==> src/rtl/vending_pkg.sv <==
// Shared types and width helpers for the multi-slot vending credit FSM.
// Optional idle auto-refund is enabled by defining VENDING_TIMEOUT_EN.
package vending_pkg;

    typedef enum logic [1:0] {
        ST_IDLE     = 2'd0,
        ST_CREDIT   = 2'd1,
        ST_DISPENSE = 2'd2,
        ST_CHANGE   = 2'd3
    } state_e;

    localparam logic [1:0] ERR_NONE     = 2'd0;
    localparam logic [1:0] ERR_FUNDS    = 2'd1;
    localparam logic [1:0] ERR_SOLD_OUT = 2'd2;

    function automatic int item_w(input int num_items);
        return (num_items <= 2) ? 1 : $clog2(num_items);
    endfunction

    function automatic int credit_w(input int max_credit);
        return $clog2(max_credit + 1);
    endfunction

endpackage

==> src/rtl/vending_stock_bank.sv <==
// Per-slot stock counters with bulk restock, indexed decrement and a
// registered sold-out vector that tracks the counters on the same edge.
module vending_stock_bank #(
    parameter int NUM_ITEMS  = 4,
    parameter int STOCK_INIT = 2,
    parameter int ITEM_W     = 2
) (
    input  logic                 clk,
    input  logic                 reset,
    input  logic                 restock,
    input  logic                 dec_en,
    input  logic [ITEM_W-1:0]    dec_idx,
    output logic [NUM_ITEMS-1:0] sold_out
);

    localparam int STOCK_W = $clog2(STOCK_INIT + 1);

    logic [STOCK_W-1:0]   stock_q [NUM_ITEMS];
    logic [STOCK_W-1:0]   stock_d [NUM_ITEMS];
    logic [NUM_ITEMS-1:0] sold_out_q;
    logic [NUM_ITEMS-1:0] sold_out_d;

    always_comb begin
        for (int unsigned i = 0; i < NUM_ITEMS; i++) begin
            stock_d[i] = stock_q[i];
            if (restock) begin
                stock_d[i] = STOCK_W'(STOCK_INIT);
            end else if (dec_en && (ITEM_W'(i) == dec_idx) && (stock_q[i] != '0)) begin
                stock_d[i] = stock_q[i] - 1'b1;
            end
        end
        sold_out_d = '0;
        for (int unsigned i = 0; i < NUM_ITEMS; i++) begin
            sold_out_d[i] = (stock_d[i] == '0);
        end
    end

    always_ff @(posedge clk or negedge reset) begin
        if (!reset) begin
            for (int unsigned i = 0; i < NUM_ITEMS; i++) begin
                stock_q[i] <= STOCK_W'(STOCK_INIT);
            end
            sold_out_q <= '0;
        end else begin
            for (int unsigned i = 0; i < NUM_ITEMS; i++) begin
                stock_q[i] <= stock_d[i];
            end
            sold_out_q <= sold_out_d;
        end
    end

    assign sold_out = sold_out_q;

endmodule

==> src/rtl/vending_machine_credit_fsm.sv <==
// Multi-coin credit vending FSM with per-slot stock, change and refund.
// Define VENDING_TIMEOUT_EN to auto-refund after TIMEOUT_CYCLES idle cycles in CREDIT.
module vending_machine_credit_fsm
    import vending_pkg::*;
#(
    parameter int NUM_ITEMS      = 4,
    parameter int PRICE          = 15,
    parameter int MAX_CREDIT     = 50,
    parameter int COIN_W         = 6,
    parameter int STOCK_INIT     = 2,
    parameter int TIMEOUT_CYCLES = 100,
    localparam int ITEM_W        = item_w(NUM_ITEMS),
    localparam int CREDIT_W      = credit_w(MAX_CREDIT)
) (
    input  logic                 clk,
    input  logic                 reset,
    input  logic                 coin_valid,
    input  logic [COIN_W-1:0]    coin_value,
    input  logic                 sel_valid,
    input  logic [ITEM_W-1:0]    sel_item,
    input  logic                 cancel,
    input  logic                 restock,
    output logic                 dispense_valid,
    output logic [ITEM_W-1:0]    dispense_item,
    output logic                 change_valid,
    output logic [CREDIT_W-1:0]  change_amount,
    output logic                 coin_reject,
    output logic                 err_sold_out,
    output logic                 err_funds,
    output logic [CREDIT_W-1:0]  credit,
    output logic [NUM_ITEMS-1:0] sold_out
);

    localparam int SUM_W = ((CREDIT_W > COIN_W) ? CREDIT_W : COIN_W) + 1;

    state_e               state_q, state_d;
    logic [CREDIT_W-1:0]  credit_q, credit_d;
    logic                 dispense_valid_q, dispense_valid_d;
    logic [ITEM_W-1:0]    dispense_item_q, dispense_item_d;
    logic                 change_valid_q, change_valid_d;
    logic [CREDIT_W-1:0]  change_amount_q, change_amount_d;
    logic                 coin_reject_q, coin_reject_d;
    logic                 err_sold_out_q, err_sold_out_d;
    logic                 err_funds_q, err_funds_d;
    logic [1:0]           err_code;

    logic [SUM_W-1:0]     coin_sum;
    logic                 coin_ok_idle;
    logic                 coin_fits;
    logic                 slot_empty;
    logic                 sel_bad_slot;
    logic                 sel_low_funds;
    logic                 sel_accept;
    logic                 refund_now;
    logic                 timeout;
    logic                 stock_dec;
    logic [NUM_ITEMS-1:0] stock_empty;

    vending_stock_bank #(
        .NUM_ITEMS  (NUM_ITEMS),
        .STOCK_INIT (STOCK_INIT),
        .ITEM_W     (ITEM_W)
    ) u_stock (
        .clk      (clk),
        .reset    (reset),
        .restock  (restock && (state_q == ST_IDLE)),
        .dec_en   (stock_dec),
        .dec_idx  (dispense_item_q),
        .sold_out (stock_empty)
    );

`ifdef VENDING_TIMEOUT_EN
    localparam int TMO_W = $clog2(TIMEOUT_CYCLES + 1);
    logic [TMO_W-1:0] tmo_cnt_q, tmo_cnt_d;
    logic             idle_in_credit;

    always_comb begin
        idle_in_credit = (state_q == ST_CREDIT) && !(coin_valid || sel_valid || cancel);
        timeout        = idle_in_credit && (tmo_cnt_q == TMO_W'(TIMEOUT_CYCLES - 1));
        tmo_cnt_d      = '0;
        if (idle_in_credit && !timeout) begin
            tmo_cnt_d = tmo_cnt_q + 1'b1;
        end
    end

    always_ff @(posedge clk or negedge reset) begin
        if (!reset) begin
            tmo_cnt_q <= '0;
        end else begin
            tmo_cnt_q <= tmo_cnt_d;
        end
    end
`else
    assign timeout = 1'b0;
`endif

    // Input decode shared by the next-state and output processes.
    always_comb begin
        coin_sum     = SUM_W'(credit_q) + SUM_W'(coin_value);
        coin_ok_idle = (coin_value != '0) && (SUM_W'(coin_value) <= SUM_W'(MAX_CREDIT));
        coin_fits    = (coin_value != '0) && (coin_sum <= SUM_W'(MAX_CREDIT));
        slot_empty   = 1'b1;
        for (int unsigned i = 0; i < NUM_ITEMS; i++) begin
            if (ITEM_W'(i) == sel_item) begin
                slot_empty = stock_empty[i];
            end
        end
        refund_now    = cancel || timeout;
        sel_bad_slot  = sel_valid && slot_empty;
        sel_low_funds = sel_valid && !slot_empty && (credit_q < CREDIT_W'(PRICE));
        sel_accept    = sel_valid && !sel_bad_slot && !sel_low_funds;
    end

    always_ff @(posedge clk or negedge reset) begin
        if (!reset) begin
            state_q          <= ST_IDLE;
            credit_q         <= '0;
            dispense_valid_q <= 1'b0;
            dispense_item_q  <= '0;
            change_valid_q   <= 1'b0;
            change_amount_q  <= '0;
            coin_reject_q    <= 1'b0;
            err_sold_out_q   <= 1'b0;
            err_funds_q      <= 1'b0;
        end else begin
            state_q          <= state_d;
            credit_q         <= credit_d;
            dispense_valid_q <= dispense_valid_d;
            dispense_item_q  <= dispense_item_d;
            change_valid_q   <= change_valid_d;
            change_amount_q  <= change_amount_d;
            coin_reject_q    <= coin_reject_d;
            err_sold_out_q   <= err_sold_out_d;
            err_funds_q      <= err_funds_d;
        end
    end

    always_comb begin
        state_d   = state_q;
        credit_d  = credit_q;
        stock_dec = 1'b0;
        case (state_q)
            ST_IDLE: begin
                if (coin_valid && coin_ok_idle) begin
                    credit_d = CREDIT_W'(coin_value);
                    state_d  = ST_CREDIT;
                end
            end
            ST_CREDIT: begin
                if (refund_now) begin
                    state_d = ST_CHANGE;
                end else if (sel_accept) begin
                    state_d = ST_DISPENSE;
                end else if (coin_valid && coin_fits) begin
                    credit_d = CREDIT_W'(coin_sum);
                end
            end
            ST_DISPENSE: begin
                stock_dec = 1'b1;
                credit_d  = credit_q - CREDIT_W'(PRICE);
                state_d   = (credit_d != '0) ? ST_CHANGE : ST_IDLE;
            end
            ST_CHANGE: begin
                credit_d = '0;
                state_d  = ST_IDLE;
            end
            default: state_d = ST_IDLE;
        endcase
    end

    // Pulses are computed one state early so that they land registered in the
    // cycle the FSM occupies the corresponding state.
    always_comb begin
        dispense_valid_d = 1'b0;
        dispense_item_d  = dispense_item_q;
        change_valid_d   = 1'b0;
        change_amount_d  = change_amount_q;
        coin_reject_d    = 1'b0;
        err_code         = ERR_NONE;
        case (state_q)
            ST_IDLE: begin
                if (sel_valid) begin
                    err_code = ERR_FUNDS;
                end
                coin_reject_d = coin_valid && !coin_ok_idle;
            end
            ST_CREDIT: begin
                if (refund_now) begin
                    change_valid_d  = 1'b1;
                    change_amount_d = credit_q;
                    coin_reject_d   = coin_valid;
                end else if (sel_accept) begin
                    dispense_valid_d = 1'b1;
                    dispense_item_d  = sel_item;
                    coin_reject_d    = coin_valid;
                end else begin
                    if (sel_bad_slot) begin
                        err_code = ERR_SOLD_OUT;
                    end else if (sel_low_funds) begin
                        err_code = ERR_FUNDS;
                    end
                    coin_reject_d = coin_valid && !coin_fits;
                end
            end
            ST_DISPENSE: begin
                coin_reject_d = coin_valid;
                if (credit_q != CREDIT_W'(PRICE)) begin
                    change_valid_d  = 1'b1;
                    change_amount_d = credit_q - CREDIT_W'(PRICE);
                end
            end
            ST_CHANGE: begin
                coin_reject_d = coin_valid;
            end
            default: ;
        endcase
        err_funds_d    = (err_code == ERR_FUNDS);
        err_sold_out_d = (err_code == ERR_SOLD_OUT);
    end

    assign dispense_valid = dispense_valid_q;
    assign dispense_item  = dispense_item_q;
    assign change_valid   = change_valid_q;
    assign change_amount  = change_amount_q;
    assign coin_reject    = coin_reject_q;
    assign err_sold_out   = err_sold_out_q;
    assign err_funds      = err_funds_q;
    assign credit         = credit_q;
    assign sold_out       = stock_empty;

endmodule
==> config.mk <==
export PLATFORM = asap7
export DESIGN_NAME = vending_machine_credit_fsm
export DESIGN_NICKNAME = d
export VERILOG_FILES = /design/src/rtl/vending_pkg.sv /design/src/rtl/vending_stock_bank.sv /design/src/rtl/vending_machine_credit_fsm.sv
export SDC_FILE = /design/constraint.sdc
export NUM_CORES = 1
export LEC_CHECK = 0
export BUFFER_PORTS_ARGS = -buffer_cell BUFx4_ASAP7_75t_R
export CORE_MARGIN = 2.5
export CORE_UTILIZATION = 60
export CORNER = BC
export CTS_CLUSTER_SIZE = 30
export DETAILED_ROUTE_END_ITERATION = 7
export PLACE_DENSITY = 0.83
export SLEW_MARGIN = 20
export SYNTH_ARGS = -nofsm -noshare
export SYNTH_HDL_FRONTEND = slang
export SYNTH_HIERARCHICAL = 1
export SYNTH_MINIMUM_KEEP_SIZE = 0
export SYNTH_SLANG_ARGS = --single-unit
==> constraint.sdc <==
# times in ps, capacitances in fF
create_clock -name clk -period 641 [get_ports clk]
set_clock_uncertainty 10 [all_clocks]
set_input_delay 0 -clock clk [delete_from_list [all_inputs] [get_ports clk]]
set_output_delay 0 -clock clk [all_outputs]
set_load 2 [all_outputs]
**Yosys cells after proc, flatten, opt, wreduce, memory -nomap -nowiden**

Cells that the tools add are included.

- Flip-flop bits (word level): 33
- Output and inout port bits: 23
- Logic and storage cells: 128

- Add/sub/neg operators: 6
- $lt $le $gt $ge: 3
- Eq/ne operators: 19
- Multiplexer cells: 41
- Bitwise logic cells: 1
- Reduce and logical (&&, ||, !) cells: 44

Operators with widths:

| kind | number |
|---|---|
| 6-bit 2-to-1 mux | 6 |
| 2-bit 2-to-1 mux | 15 |
| 6-bit one-hot mux with 4 select lines | 1 |
| 1-bit logical AND | 20 |
| 2-bit logical NOT | 7 |
| 1-bit 2-to-1 mux | 14 |
| 6-bit one-hot mux with 2 select lines | 1 |
| 6-bit nonzero test | 2 |
| 2-bit inequality test, second input constant | 5 |
| 2-bit nonzero test | 5 |
| 2-bit equality test, first input constant | 4 |
| 2-bit one-hot mux with 4 select lines | 1 |
| 2-bit by 1-bit subtractor with 2-bit output, second input constant | 4 |
| 6-bit by 6-bit adder with 7-bit output | 1 |
| 7-bit by 6-bit <= comparator with 1-bit output, second input constant | 1 |
| 2-bit equality test, second input constant | 3 |
| 6-bit <= comparator, second input constant | 1 |
| 6-bit by 4-bit less-than comparator with 1-bit output, second input constant | 1 |
| 6-bit by 4-bit inequality test with 1-bit output, second input constant | 1 |
| 3-bit AND reduction | 2 |
| 6-bit by 4-bit subtractor with 6-bit output, second input constant | 1 |
| 1-bit logical NOT | 5 |
| 1-bit by 2-bit equality test with 1-bit output, first input constant | 2 |
| 2-bit by 1-bit equality test with 1-bit output, second input constant | 2 |
| 9 further kinds | 9 |

**Depth between registers and ports, before layout**

Gate-level depths: netlist of the first run.

- Word-level depth: 14
- Gate-level depth with buffers: 12
- Depth with buffers taken out: 10

**Hierarchy**

Netlist of the first run, hierarchy kept.

By module, submodules not included:

| module | instances | cells an instance | area each (µm²) |
|---|---|---|---|
| vending_machine_credit_fsm | 1 | 212 | 27.163 |
| vending_stock_bank | 1 | 58 | 8.763 |

**Worst setup path before layout of the first run**

Ideal clock, no wire load.

- Path type: reg-to-reg
- Start: reg credit_q[0] (netlist: credit[0])
- End: reg credit_q[2] (netlist: credit[2])
- Library setup time: 15.3 ps
- Arrival time: 257.1 ps
- Data required time: 615.7 ps
- Path slack: 358.7 ps
- Cell stages (with the launch flop): 13
- Path buffers: 2
- Clock period less this slack: 282.3 ps
- Cell sequence: DFFASRHQNx1 > BUFx4f > INVx4 > AND2x2 > FAx1 > MAJx2 > OA21x2 > XNOR2x2 > AOI211x1 > AO211x2 > BUFx6f > AOI221x1 > AOI21x1

- Word-level cells in the longest chain between the ends: 6
- Elaborated cells between the ends (all ways): 16
- Classes of those cells: add/sub: 2; order compare: 2; eq/ne: 2; mux: 4; reduce/logical: 6

RTL lines:

| what | line | source |
|---|---|---|
| start, declared | vending_machine_credit_fsm.sv:37 | `logic [CREDIT_W-1:0] credit_q, credit_d;` |
| start signal, assigned | vending_machine_credit_fsm.sv:127 | `credit_q <= credit_d;` |
| 6-bit by 6-bit adder with 7-bit output or 6-bit by 4-bit less-than comparator with 1-bit output (tied branches) | vending_machine_credit_fsm.sv:99, vending_machine_credit_fsm.sv:110 |  |
| 7-bit by 6-bit <= comparator with 1-bit output or 1-bit logical AND (tied branches) | vending_machine_credit_fsm.sv:101, vending_machine_credit_fsm.sv:110 |  |
| 1-bit logical AND or 1-bit logical NOT (tied branches) | vending_machine_credit_fsm.sv:101, vending_machine_credit_fsm.sv:111 |  |
| 1-bit logical AND (on tied branches) | vending_machine_credit_fsm.sv:154, vending_machine_credit_fsm.sv:111 |  |
| 2-bit inequality test (no line) | n/a |  |
| 4-bit AND reduction (no line) | n/a |  |

Several ways; a longest one is shown, not always the timed one. The select of a mux whose other input is x is not followed.
A chain may end at the register's enable or synchronous reset.

**Worst setup path after layout of the first run**

- Start: reg state_q[1]
- End: reg state_q[0]

- Word-level cells in the longest chain between the ends: 3
- Elaborated cells between the ends (all ways): 8
- Classes of those cells: eq/ne: 5; mux: 1; reduce/logical: 2

RTL lines:

| what | line | source |
|---|---|---|
| start, declared | vending_machine_credit_fsm.sv:36 | `state_e state_q, state_d;` |
| start signal, assigned | vending_machine_credit_fsm.sv:126 | `state_q <= state_d;` |
| 2-bit by 1-bit equality test with 1-bit output or 2-bit logical NOT (tied branches) | vending_machine_credit_fsm.sv:142 | `case (state_q)` |
| 3-bit inequality test (no line) or 2-bit by 1-bit inequality test with 1-bit output (tied branches) | n/a |  |
| 2-bit AND reduction (no line) | n/a |  |

Several ways; a longest one is shown, not always the timed one.

==> summary.txt, run 1 <==
Outcome
  • Status: completed

Detailed routing
  • Routed wirelength normalized by instance count: 1.78 microns
  • Iteration-0 DRC Markers: 61
  • Pre-Repair DR Iteration Count: 2
  • Avg Vias per Cell: 6.50
  • Post-route antenna net violation count: 0
  • Number of design rule violations left after detail routing: 0
  • M4 wire length: 91 microns
  • Vias after detailed routing: 2666
  • M3 wire length: 353 microns
  • Final routed wirelength across all metal layers: 731 microns
  • M2 wire length: 264 microns

Placed design
  • Placed wire-length estimate: 565 microns
  • Routability congestion estimate: 0.544
  • Port Buffer Count: 36
  • Worst setup slack after placement: 336 ps

Cells and area
  • Filler instances: 291
  • Post-route core utilization: 0.779
  • Layout cell share with drive strength beyond 1: 0.399
  • Area of the multi-input gates: 19.6 sq um
  • Area growth from synthesis to layout: 21.2%
  • Total inserted antenna cells: 0
  • Total number of nets in the final design: 370
  • Sequential cell area: 12.5 sq um

STA
  • Transition time at the pin with the least slew margin: 114 ps
  • Highest attainable clock frequency: 3.15 GHz
  • Aggregate negative setup slack: 0 ps
  • Final critical-path share of the clock period: 0.495
  • Post-route setup slack: 324 ps
  • Setup violation total in the final timing report: 0
  • Number of slew-limit violations in the final report: 0
  • Post-layout minimum cycle time: 317 ps
  • Slew Limit Headroom: 0.645
  • Count of final hold-check violations: 0
  • Unrepaired setup endpoints after global routing: false

Worst hold path
  • Path type of the worst min-delay path: input pin to flop

Floorplanning
  • Standard cell core area: 55.9 sq um
  • Initial cell density of the core: 0.643
  • Row cnt: 27
  • Io pins: 37
  • Overall die width: 12.7 microns
  • Height of the die: 12.7 microns
  • Die footprint: 162 sq um

Clocking
  • Depth of the CTS H-tree: 2
  • Clock latency on the worst-skew pair: 38 ps
  • Clock-pin slew reported for the worst setup and hold paths after clock tree synthesis: 23 ps
  • Sinks on the clock net: 33
  • Cts repair resizes: 0
  • CTS tree: done
  • CTS max path bufs: 2
  • Hold-fix buffers at CTS: 26
  • Number of CTS-inserted buffers: 5
  • Post-CTS setup-driven buffer insertion count: 0
  • CTS root buf: BUFx2_ASAP7_75t_R

Global routing
  • Via count of the first global-routing pass: 2506
  • Largest net degree at the start of global routing: 34
  • Total GRT Usage: 0.0564
  • Global-route wire length before repair: 1.22 mm
  • Total grt overflow: 0

Worst setup path
  • Critical path start-end classification: flop to flop
  • Kind of end point of the critical path: flop
  • Nature of the critical path startpoint: flop
  • Reg-to-reg setup timing slack: 324 ps
  • CP Data Required Time: 656 ps
  • Worst EP arrival: 332 ps
  • Worst-path fanout max: 13

Synth
  • Cell area after synthesis: 35.9 sq um
  • Synthesized-area fraction occupied by ao, oa, aoi and oai cells: 0.248
  • Share of synthesized cell area in full adder, half adder and majority cells: 0.00933
  • #FFs+latches synth: 33
  • Prevailing post-synth register cell: DFFASRHQNx1_ASAP7_75t_R
  • Sequential area share after synthesis: 0.348
  • Area share of and/or/nand/nor cells after synthesis: 0.221
  • Unique masters post-synth: 42
  • Largest family of logic cells by synthesized area: compound AO/OA/AOI/OAI gates
  • Number of warning messages in the yosys log: 33
  • Asr flop ratio synth: 1.00
  • Avg Synthesized Cell Area: 0.133 sq um
  • Xor/xnor share of the synthesized area: 0.0670
  • Cells after Synth: 270

Power and ir drop
  • Total power per unit cell area: 14700 nW/um^2
  • Max IR drop VDD: 3.24 mV
  • Leakage power figure: 22.5 nW

Run
  • Maxcap violations: 0
[layout make-up]
class,instances,share of cell area
inverter,46,0.0496
tie,33,0.0332
clock buffer,7,0.0141
sequential,33,0.287
clock inverter,1,0.00167
multi-input combinational,174,0.450
timing repair buffer,62,0.128
tap,54,0.0362
[worst max-delay path, cell delays in order, from the launching register on]
cell	delay [ps]
DFFASRHQNx1_ASAP7_75t_R	75
INVx1_ASAP7_75t_R	33
NAND2x1_ASAP7_75t_R	20
INVx1_ASAP7_75t_R	43
AND2x2_ASAP7_75t_R	23
AO21x1_ASAP7_75t_R	26
INVx2_ASAP7_75t_R	17
OA211x2_ASAP7_75t_R	31
AOI21x1_ASAP7_75t_R	9
BUFx2_ASAP7_75t_R	14
[per-layer routing]
layer  vias up  GRT usage  part of all wire
M1        1040          -                 -
M2        1424      0.126              0.36
M3         182      0.112              0.48
M4          20     0.0168              0.12
M5           0     0.0183             0.030
M6           0          0                 0
M7           -          0                 0
[final timing paths]
kind,endpoint,cells past startpoint,startpoint
max,state_q[0],9,state_q[1]
min,credit[3],5,coin_value[3]
max reg2reg,state_q[0],9,state_q[1]
min reg2reg,u_stock/stock_q[3],1,u_stock/stock_q[3]
max in group asynchronous,u_stock/stock_q[3],4,reset
min in group asynchronous,dispense_item[0],4,reset
[synth_stat cells (all sizes together) (3+ instances only)]
cell       instances  area share
DFFASRHQN         33        0.35
NAND2             21       0.053
AOI221             3       0.017
OA211              6       0.019
OR3                7       0.017
OAI21              4       0.013
NOR2              12       0.029
AND5               4       0.013
XNOR2             13       0.058
OA21              14       0.040
OR4                3      0.0089
OR2                4      0.0097
OA221              4       0.026
INV               46       0.060
AND3              17       0.045
AO21              21       0.052
AOI21             10       0.032
AND2              12       0.029
BUF               15       0.044
[state kept, by name, indices dropped and copies added (netlist names)]
| signal | cells |
|---|---|
| change_amount | 6 |
| change_valid | 1 |
| coin_reject | 1 |
| credit | 6 |
| dispense_item | 2 |
| dispense_valid | 1 |
| err_funds | 1 |
| err_sold_out | 1 |
| state_q | 2 |
| u_stock/sold_out | 4 |
| u_stock/stock_q | 8 |
[power by group]
| part | leakage [nW] | total (mW) | internal [mW] | switching [mW] |
|---|---|---|---|---|
| sequential | 3.76 | 0.173 | 0.125 | 0.0477 |
| clock | 0.462 | 0.0471 | 0.0203 | 0.0268 |
| combinational | 18.3 | 0.420 | 0.219 | 0.201 |
[logic make-up (layout without fill, tap and decap cells)]
| logic type | count (synthesis) | in the layout |
|---|---|---|
| flops | 33 | 33 |
| buf+inv | 61 | 116 |
| fa+ha+maj | 2 | 2 |
| compound gates | 72 | 72 |
| other cells | 2 | 33 |
| xor+xnor | 15 | 15 |
| simple gates | 85 | 85 |
[layout by cell type, fill, tap and decap left out, types with 6 or more instances in the layout]
| cell | count |
|---|---|
| TIEHIx1_ASAP7_75t_R | 33 |
| XNOR2x2_ASAP7_75t_R | 13 |
| NOR2x1_ASAP7_75t_R | 12 |
| INVx1_ASAP7_75t_R | 40 |
| OA21x2_ASAP7_75t_R | 14 |
| OR3x1_ASAP7_75t_R | 7 |
| OA211x2_ASAP7_75t_R | 6 |
| AND2x2_ASAP7_75t_R | 12 |
| BUFx4_ASAP7_75t_R | 36 |
| NAND2x1_ASAP7_75t_R | 20 |
| DFFASRHQNx1_ASAP7_75t_R | 33 |
| BUFx2_ASAP7_75t_R | 32 |
| AO21x1_ASAP7_75t_R | 20 |
| AND3x1_ASAP7_75t_R | 16 |
| AOI21x1_ASAP7_75t_R | 10 |
[stage by stage]
step	std cells	hold WS, ps	cell area (sq um)	power, mW
floorplan	301	-35.8	37.3	0.532
global placement	376	2.11	41.0	0.581
detailed placement	376	2.24	41.0	0.586
CTS	410	1.37	43.5	0.641
global route	410	2.11	43.5	0.666
finish	410	1.94	43.5	0.640
Note: power is estimated with default switching activity, not from simulation.
==> inputs of run 2 (changes only) <==
--- a/config.mk
+++ b/config.mk
@@ -5,13 +5,14 @@
 export SDC_FILE = /design/constraint.sdc
 export NUM_CORES = 1
 export LEC_CHECK = 0
+export ABC_AREA = 1
 export BUFFER_PORTS_ARGS = -buffer_cell BUFx4_ASAP7_75t_R
 export CORE_MARGIN = 2.5
-export CORE_UTILIZATION = 60
+export CORE_UTILIZATION = 53
 export CORNER = BC
 export CTS_CLUSTER_SIZE = 30
 export DETAILED_ROUTE_END_ITERATION = 7
-export PLACE_DENSITY = 0.83
+export PLACE_DENSITY = 0.77
 export SLEW_MARGIN = 20
 export SYNTH_ARGS = -nofsm -noshare
 export SYNTH_HDL_FRONTEND = slang
==> constraint.sdc (replaced) <==
# times in ps, capacitances in fF
create_clock -name clk -period 290 [get_ports clk]
set_clock_uncertainty 10 [all_clocks]
set_input_delay 0 -clock clk [delete_from_list [all_inputs] [get_ports clk]]
set_output_delay 0 -clock clk [all_outputs]
set_load 2 [all_outputs]
==> summary.txt, run 2 <==
Synth
  • Unique masters post-synth: 40 (-4.8%)
  • Number of warning messages in the yosys log: 33 (unchanged)
  • Commonest cells in the netlist: INVx1_ASAP7_75t_R, DFFASRHQNx1_ASAP7_75t_R, NAND2x1_ASAP7_75t_R
  • Largest family of logic cells by synthesized area: simple AND/OR/NAND/NOR gates
  • Prevailing post-synth register cell: DFFASRHQNx1_ASAP7_75t_R
  • Cell area after synthesis: 37.6 sq um (+4.6%)
  • Synthesized-area fraction occupied by ao, oa, aoi and oai cells: 0.232 (-0.0160)
  • Area share of and/or/nand/nor cells after synthesis: 0.290 (+0.0686)
  • Most frequent cell after synthesis: INVx1_ASAP7_75t_R
  • Avg Synthesized Cell Area: 0.128 sq um (-3.9%)
  • Post-synth top area cell: DFFASRHQNx1_ASAP7_75t_R
  • Xor/xnor share of the synthesized area: 0.0306 (-0.0363)
  • #FFs+latches synth: 33 (unchanged)
  • Synth top area share: 0.333 (-0.0154)
  • Sequential area share after synthesis: 0.333 (-0.0154)
  • Share of synthesized cell area in full adder, half adder and majority cells: 0.00543 (-0.00390)
  • Cell types with the largest area share after synthesis: DFFASRHQNx1_ASAP7_75t_R, NAND2x1_ASAP7_75t_R, NOR2x1_ASAP7_75t_R
  • Asr flop ratio synth: 1.00 (unchanged)
  • Cells after Synth: 294 (+8.9%)

Placed design
  • Worst setup slack after placement: 22.8 ps (-313 ps)
  • Routability congestion estimate: 0.554 (+1.7%)
  • Port Buffer Count: 36 (unchanged)
  • Placed wire-length estimate: 592 microns (+4.7%)

Global routing
  • Via count of the first global-routing pass: 2502 (-0.16%)
  • Total grt overflow: 0 (unchanged)
  • Largest net degree at the start of global routing: 34 (unchanged)
  • Total GRT Usage: 0.0494 (-0.00706)
  • Global-route wire length before repair: 1.17 mm (-4.3%)

STA
  • Post-layout minimum cycle time: 271 ps (-46.8 ps)
  • Slew Limit Headroom: 0.648 (+0.00259)
  • Setup violation total in the final timing report: 0 (unchanged)
  • Aggregate negative setup slack: 0 ps (unchanged)
  • Unrepaired setup endpoints after global routing: false
  • Post-route setup slack: 19.3 ps (-304 ps)
  • Number of slew-limit violations in the final report: 0 (unchanged)
  • Transition time at the pin with the least slew margin: 113 ps (-0.830 ps)
  • Highest attainable clock frequency: 3.69 GHz (+17%)
  • Count of final hold-check violations: 0 (unchanged)
  • Final critical-path share of the clock period: 0.933 (+0.438)
  • Fin Hold WS: 0.589 ps (-1.35 ps)

Outcome
  • Status: completed

Cells and area
  • Total inserted antenna cells: 0 (unchanged)
  • Post-route core utilization: 0.678 (-0.101)
  • Layout cell share with drive strength beyond 1: 0.334 (-0.0647)
  • Filler instances: 379 (+30%)
  • Sequential cell area: 12.5 sq um (unchanged)
  • Area of the multi-input gates: 21.0 sq um (+7.0%)
  • Area growth from synthesis to layout: 22.3%
  • Largest register FFs: 8 (unchanged)
  • Most used cells in the layout excluding fill and tap cells: INVx1_ASAP7_75t_R, BUFx4_ASAP7_75t_R, DFFASRHQNx1_ASAP7_75t_R, TIEHIx1_ASAP7_75t_R, NAND2x1_ASAP7_75t_R
  • Most common cell after layout, fill and taps aside: INVx1_ASAP7_75t_R
  • Biggest register: u_stock/stock_q
  • Total number of nets in the final design: 400 (+8.1%)

Worst setup path
  • Cell family contributing the most delay on the critical path: compound AO/OA/AOI/OAI gates
  • Slowest cell on the critical path: DFFASRHQNx1_ASAP7_75t_R
  • Worst EP arrival: 286 ps (-46 ps)
  • Critical path's most frequent cell: OAI21x1_ASAP7_75t_R
  • Cells traversed along the worst timing path: INVx6 > FAx1 > INVx1 > OAI21x1 > AOI21x1 > XOR2x2 > NAND2x1 > OAI21x1 > OAI21x1 > NAND3x1 > NAND2x1
  • Worst-path fanout max: 6 (-7)
  • Kind of end point of the critical path: flop
  • Critical path start-end classification: flop to flop
  • Number of buffers and inverters on the critical path: 2 (-2)
  • Crit path largest cell delay: 57 ps (-17 ps)
  • CP Data Required Time: 305 ps (-351 ps)
  • Nature of the critical path startpoint: flop

Clocking
  • Cts repair resizes: 0 (unchanged)
  • Depth of the CTS H-tree: 2 (unchanged)
  • Hold-fix buffers at CTS: 20 (-23%)
  • Number of CTS-inserted buffers: 5 (unchanged)
  • Sinks on the clock net: 33 (unchanged)
  • CTS root buf: BUFx2_ASAP7_75t_R
  • Post-CTS setup-driven buffer insertion count: 0 (unchanged)
  • Clock latency on the worst-skew pair: 38 ps (about the same)
  • Clock-pin slew reported for the worst setup and hold paths after clock tree synthesis: 22 ps (about the same)
  • CTS max path bufs: 2 (unchanged)
  • CTS tree: done

Detailed routing
  • M4 wire length: 62 microns (-32%)
  • Routed wirelength normalized by instance count: 1.60 microns (-10%)
  • Number of design rule violations left after detail routing: 0 (unchanged)
  • Final routed wirelength across all metal layers: 714 microns (-2.3%)
  • Post-route antenna net violation count: 0 (unchanged)
  • M2 wire length: 261 microns (-1.1%)
  • M3 wire length: 352 microns (-0.28%)
  • Iteration-0 DRC Markers: 56 (-8.2%)
  • Pre-Repair DR Iteration Count: 4 (+2)
  • Avg Vias per Cell: 5.87 (-9.8%)
  • Vias after detailed routing: 2617 (-1.8%)

Worst hold path
  • Path type of the worst min-delay path: input pin to flop

Floorplanning
  • Overall die width: 13.4 microns (+5.4%)
  • Height of the die: 13.4 microns (+5.4%)
  • Io pins: 37 (unchanged)
  • Die footprint: 180 sq um (+11%)
  • Row cnt: 30 (+11%)
  • Standard cell core area: 67.8 sq um (+21%)
  • Initial cell density of the core: 0.554 (-0.0883)

Power and ir drop
  • Leakage power figure: 24.3 nW (+7.6%)
  • Max IR drop VDD: 5.66 mV (+74%)
  • Total power per unit cell area: 28900 nW/um^2 (+97%)
  • Post-layout power: 1.33 mW (+110%)

Run
  • Maxcap violations: 0 (unchanged)
-- run 2: cell count changes after synthesis, sizes merged, moves of 5 or more --
cell	change
OR3	-7
OAI21	+16
NAND2	+12
NAND3	+11
NOR2	+22
XNOR2	-11
AND3	-9
OA21	-5
INV	+15
BUF	-8
-- run 2: final timing paths --
| path | start | endpoint | depth (start not counted) | slack, ps |
|---|---|---|---|---|
| max | credit[1] | credit[2] | 11 | 19 |
| min | coin_value[1] | credit[1] | 4 | 0.6 |
| max reg2reg | credit[1] | credit[2] | 11 | 19 |
| min reg2reg | u_stock/stock_q[1] | u_stock/stock_q[1] | 1 | 28 |
| max in group asynchronous | reset | u_stock/stock_q[1] | 4 | 212 |
| min in group asynchronous | reset | dispense_valid | 4 | 7 |
-- run 2: cells by family (layout without fill, tap and decap cells) --
family,count (synthesis),count (layout)
compound gates,79,79
xor+xnor,7,7
fa+ha+maj,1,1
buf+inv,68,129
flops,33,33
other cells,2,33
simple gates,104,104
-- run 2: metrics by stage --
step,cell area (sq um),std cells
floorplan,38.9,325
global placement,43.8,418
detailed placement,43.8,418
CTS,46.0,446
global route,46.0,446
finish,46.0,446
-- run 2: metal layers --
metal | part of all wire | global-route usage
M3 | 0.49 | 0.101
M4 | 0.087 | 0.0134
M6 | 0 | 0
M7 | 0 | 0
M5 | 0.053 | 0.0184
M2 | 0.37 | 0.107
-- run 2: report_power, final --
part / internal (mW) / leakage [nW] / total [mW] / switching (mW)
registers: 0.257 / 3.70 / 0.314 / 0.0567
logic: 0.394 / 20.1 / 0.911 / 0.517
clock network: 0.0449 / 0.462 / 0.104 / 0.0594
total: 0.696 / 24.3 / 1.33 / 0.633
-- run 2: final cells by class --
type                    count  share of cell area
clock buffers               7              0.0133
flip-flops and latches     33               0.272
well taps                  60              0.0380
inverters                  61              0.0685
tie cells                  33              0.0314
multi-input cells         191               0.456
repair buffers             60               0.119
clock inverters             1             0.00159
-- run 2: worst register-to-register path, delay by kind of cell, from the launching register on --
kind            cells  stage delay [ps]
compound gates      4               75
flops               1               57
simple gates        3               34
buf+inv             2               30
fa+ha+maj           1               27
xor+xnor            1               26
==> inputs of run 3 (changes only) <==
--- a/config.mk
+++ b/config.mk
@@ -7,12 +7,12 @@
 export LEC_CHECK = 0
 export ABC_AREA = 1
 export BUFFER_PORTS_ARGS = -buffer_cell BUFx4_ASAP7_75t_R
-export CORE_MARGIN = 2.5
-export CORE_UTILIZATION = 53
+export CORE_MARGIN = 1.5
+export CORE_UTILIZATION = 23
 export CORNER = BC
 export CTS_CLUSTER_SIZE = 30
 export DETAILED_ROUTE_END_ITERATION = 7
-export PLACE_DENSITY = 0.77
+export PLACE_DENSITY = 0.41
 export SLEW_MARGIN = 20
 export SYNTH_ARGS = -nofsm -noshare
 export SYNTH_HDL_FRONTEND = slang
==> summary.txt, run 3 (synthesized netlist as in run 2, its figures left out) <==
Worst hold path
  • Worst hold path stage count: 5 (+1)
  • Worst hold path startpoint: sel_valid
  • Path type of the worst min-delay path: input pin to flop
  • Worst Hold Path EP: err_funds

Placed design
  • Port Buffer Count: 36 (unchanged)
  • Routability congestion estimate: 0.510 (-7.8%)
  • Placed wire-length estimate: 660 microns (+12%)

Worst setup path
  • Reg2reg path depth: 11 (unchanged)
  • Worst-path fanout max: 6 (unchanged)
  • Cell family contributing the most delay on the critical path: compound AO/OA/AOI/OAI gates
  • Kind of end point of the critical path: flop
  • Cells traversed along the worst timing path: INVx6 > FAx1 > INVx1 > OAI21x1 > AOI21x1 > XNOR2x2 > NOR2x1 > AOI21x1 > AOI21x1 > OAI21x1 > NAND2x1
  • Nature of the critical path startpoint: flop
  • Reg-to-reg setup timing slack: 19 ps (about the same)
  • Slowest cell on the critical path: DFFASRHQNx1_ASAP7_75t_R
  • Critical path start-end classification: flop to flop
  • Number of buffers and inverters on the critical path: 2 (unchanged)
  • CP Data Required Time: 308 ps (+3 ps)
  • Worst EP arrival: 289 ps (+3 ps)
  • Crit path largest cell delay: 56 ps (-2 ps)
  • Critical path's most frequent cell: AOI21x1_ASAP7_75t_R
  • Worst reg2reg path endpoint: credit[5]
  • Reg-to-reg startpoint: credit[1]

Global routing
  • Largest net degree at the start of global routing: 34 (unchanged)
  • Total GRT Usage: 0.0427 (-0.00667)
  • Via count of the first global-routing pass: 2569 (+2.7%)
  • Total grt overflow: 0 (unchanged)
  • Global-route wire length before repair: 1.34 mm (+14%)

Clocking
  • Depth of the CTS H-tree: 2 (unchanged)
  • Clock latency on the worst-skew pair: 42 ps (+4 ps)
  • CTS root buf: BUFx4_ASAP7_75t_R
  • Number of CTS-inserted buffers: 5 (unchanged)
  • Clock-pin slew reported for the worst setup and hold paths after clock tree synthesis: 16 ps (-6 ps)
  • CTS max path bufs: 2 (unchanged)
  • Sinks on the clock net: 33 (unchanged)
  • CTS tree: done

STA
  • Highest attainable clock frequency: 3.70 GHz (about the same)
  • Aggregate negative setup slack: 0 ps (unchanged)
  • Setup violation total in the final timing report: 0 (unchanged)
  • Final critical-path share of the clock period: 0.933 (about the same)
  • Count of final hold-check violations: 0 (unchanged)
  • Transition time at the pin with the least slew margin: 116 ps (+2.97 ps)
  • Post-layout minimum cycle time: 271 ps (-0.0341 ps)
  • Unrepaired setup endpoints after global routing: false
  • Number of slew-limit violations in the final report: 0 (unchanged)
  • Slew Limit Headroom: 0.638 (-0.00929)

Detailed routing
  • M3 wire length: 399 microns (+13%)
  • Avg Vias per Cell: 5.56 (-5.3%)
  • Post-route antenna net violation count: 0 (unchanged)
  • Pre-Repair DR Iteration Count: 2 (-2)
  • Routed wirelength normalized by instance count: 1.73 microns (+8.0%)
  • M4 wire length: 47 microns (-24%)
  • M2 wire length: 360 microns (+38%)
  • Vias after detailed routing: 2672 (+2.1%)
  • Number of design rule violations left after detail routing: 0 (unchanged)
  • Final routed wirelength across all metal layers: 832 microns (+17%)
  • Iteration-0 DRC Markers: 36 (-36%)

Floorplanning
  • Initial cell density of the core: 0.237 (-0.317)
  • Height of the die: 15.8 microns (+18%)
  • Overall die width: 15.8 microns (+18%)
  • Standard cell core area: 158 sq um (+130%)
  • Die footprint: 249 sq um (+38%)
  • Io pins: 37 (unchanged)
  • Row cnt: 46 (+53%)

Cells and area
  • Area growth from synthesis to layout: 26.4%
  • Most used cells in the layout excluding fill and tap cells: INVx1_ASAP7_75t_R, BUFx4_ASAP7_75t_R, DFFASRHQNx1_ASAP7_75t_R, TIEHIx1_ASAP7_75t_R, NAND2x1_ASAP7_75t_R
  • Layout cell share with drive strength beyond 1: 0.339 (+0.00513)
  • Total number of nets in the final design: 403 (+0.75%)
  • Most common cell after layout, fill and taps aside: INVx1_ASAP7_75t_R
  • Largest register FFs: 8 (unchanged)
  • Total inserted antenna cells: 0 (unchanged)
  • Biggest register: u_stock/stock_q

Power and ir drop
  • Leakage power figure: 24.8 nW (+2.3%)
  • Max IR drop VDD: 3.87 mV (-32%)
  • Post-layout power: 1.39 mW (+4.7%)
  • Total power per unit cell area: 29300 nW/um^2 (+1.4%)

Outcome
  • Status: completed

Run
  • Maxcap violations: 0 (unchanged)
run 3: changes by cell type in the layout (fill, tap and decap cells not counted), sizes merged:
cell,change
INV,-1
BUF,+4
run 3: stage by stage:
| step | util | cell area, sq um | setup slack (ps) | std cells | hold WS (ps) |
|---|---|---|---|---|---|
| 2_1_floorplan | - | 38.9 | 30.9 | 325 | -35.8 |
| 3_3_place_gp | 0.283 | 44.8 | 22.7 | 450 | 3.71 |
| 3_5_place_dp | 0.283 | 44.8 | 20.9 | 450 | 3.76 |
| 4_1_cts | 0.300 | 47.5 | 19.5 | 481 | 1.04 |
| 5_1_grt | 0.300 | 47.5 | 7.76 | 481 | 0.574 |
| 6_report | 0.300 | 47.5 | 19.4 | 481 | 2.05 |
run 3: how the worst max path moves through the flow:
stage | startpoint | endpoint | cells after the start
3_5_place_dp | credit[1] | credit[0] | 11
4_1_cts | credit[1] | credit[5] | 11
6_report | credit[1] | credit[5] | 11
3_3_place_gp | credit[1] | credit[2] | 11
2_1_floorplan | credit[0] | credit[0] | 12
5_1_grt | credit[1] | credit[5] | 11
run 3: timing repair:
action | in CTS | in global routing
setup buffers | 0 | 0
hold buffers | 23 | 0
endpoints found under the hold margin | 52 | 0
gates resized for setup | 0 | 0
run 3: power by group:
part	switching, mW	internal [mW]
logic	0.529	0.396
clock network	0.0627	0.0919
registers	0.0540	0.258
run 3: cell type report:
type	count	area, sq um
Fill cell	780	111
Multi-Input combinational cell	191	21.0
Sequential cell	33	12.5
Timing Repair Buffer	63	5.70
Inverter	61	3.15
Tap cell	92	2.68
Tie cell	33	1.44
Clock buffer	8	1.05
run 3: tightest hold or removal path, cell delays in order:
cell and delay (ps):
BUFx2_ASAP7_75t_R 10, BUFx2_ASAP7_75t_R 12, BUFx4_ASAP7_75t_R 18, BUFx2_ASAP7_75t_R 15
OA21x2_ASAP7_75t_R 12
run 3: routing by layer:
| layer | vias to the layer above | share of wire | GRT usage |
|---|---|---|---|
| M7 | - | 0 | 0 |
| M6 | 0 | 0 | 0 |
| M5 | 0 | 0.029 | 0.0113 |
| M4 | 24 | 0.056 | 0.0162 |
| M3 | 79 | 0.48 | 0.0830 |
| M2 | 1488 | 0.43 | 0.0978 |
| M1 | 1081 | - | - |
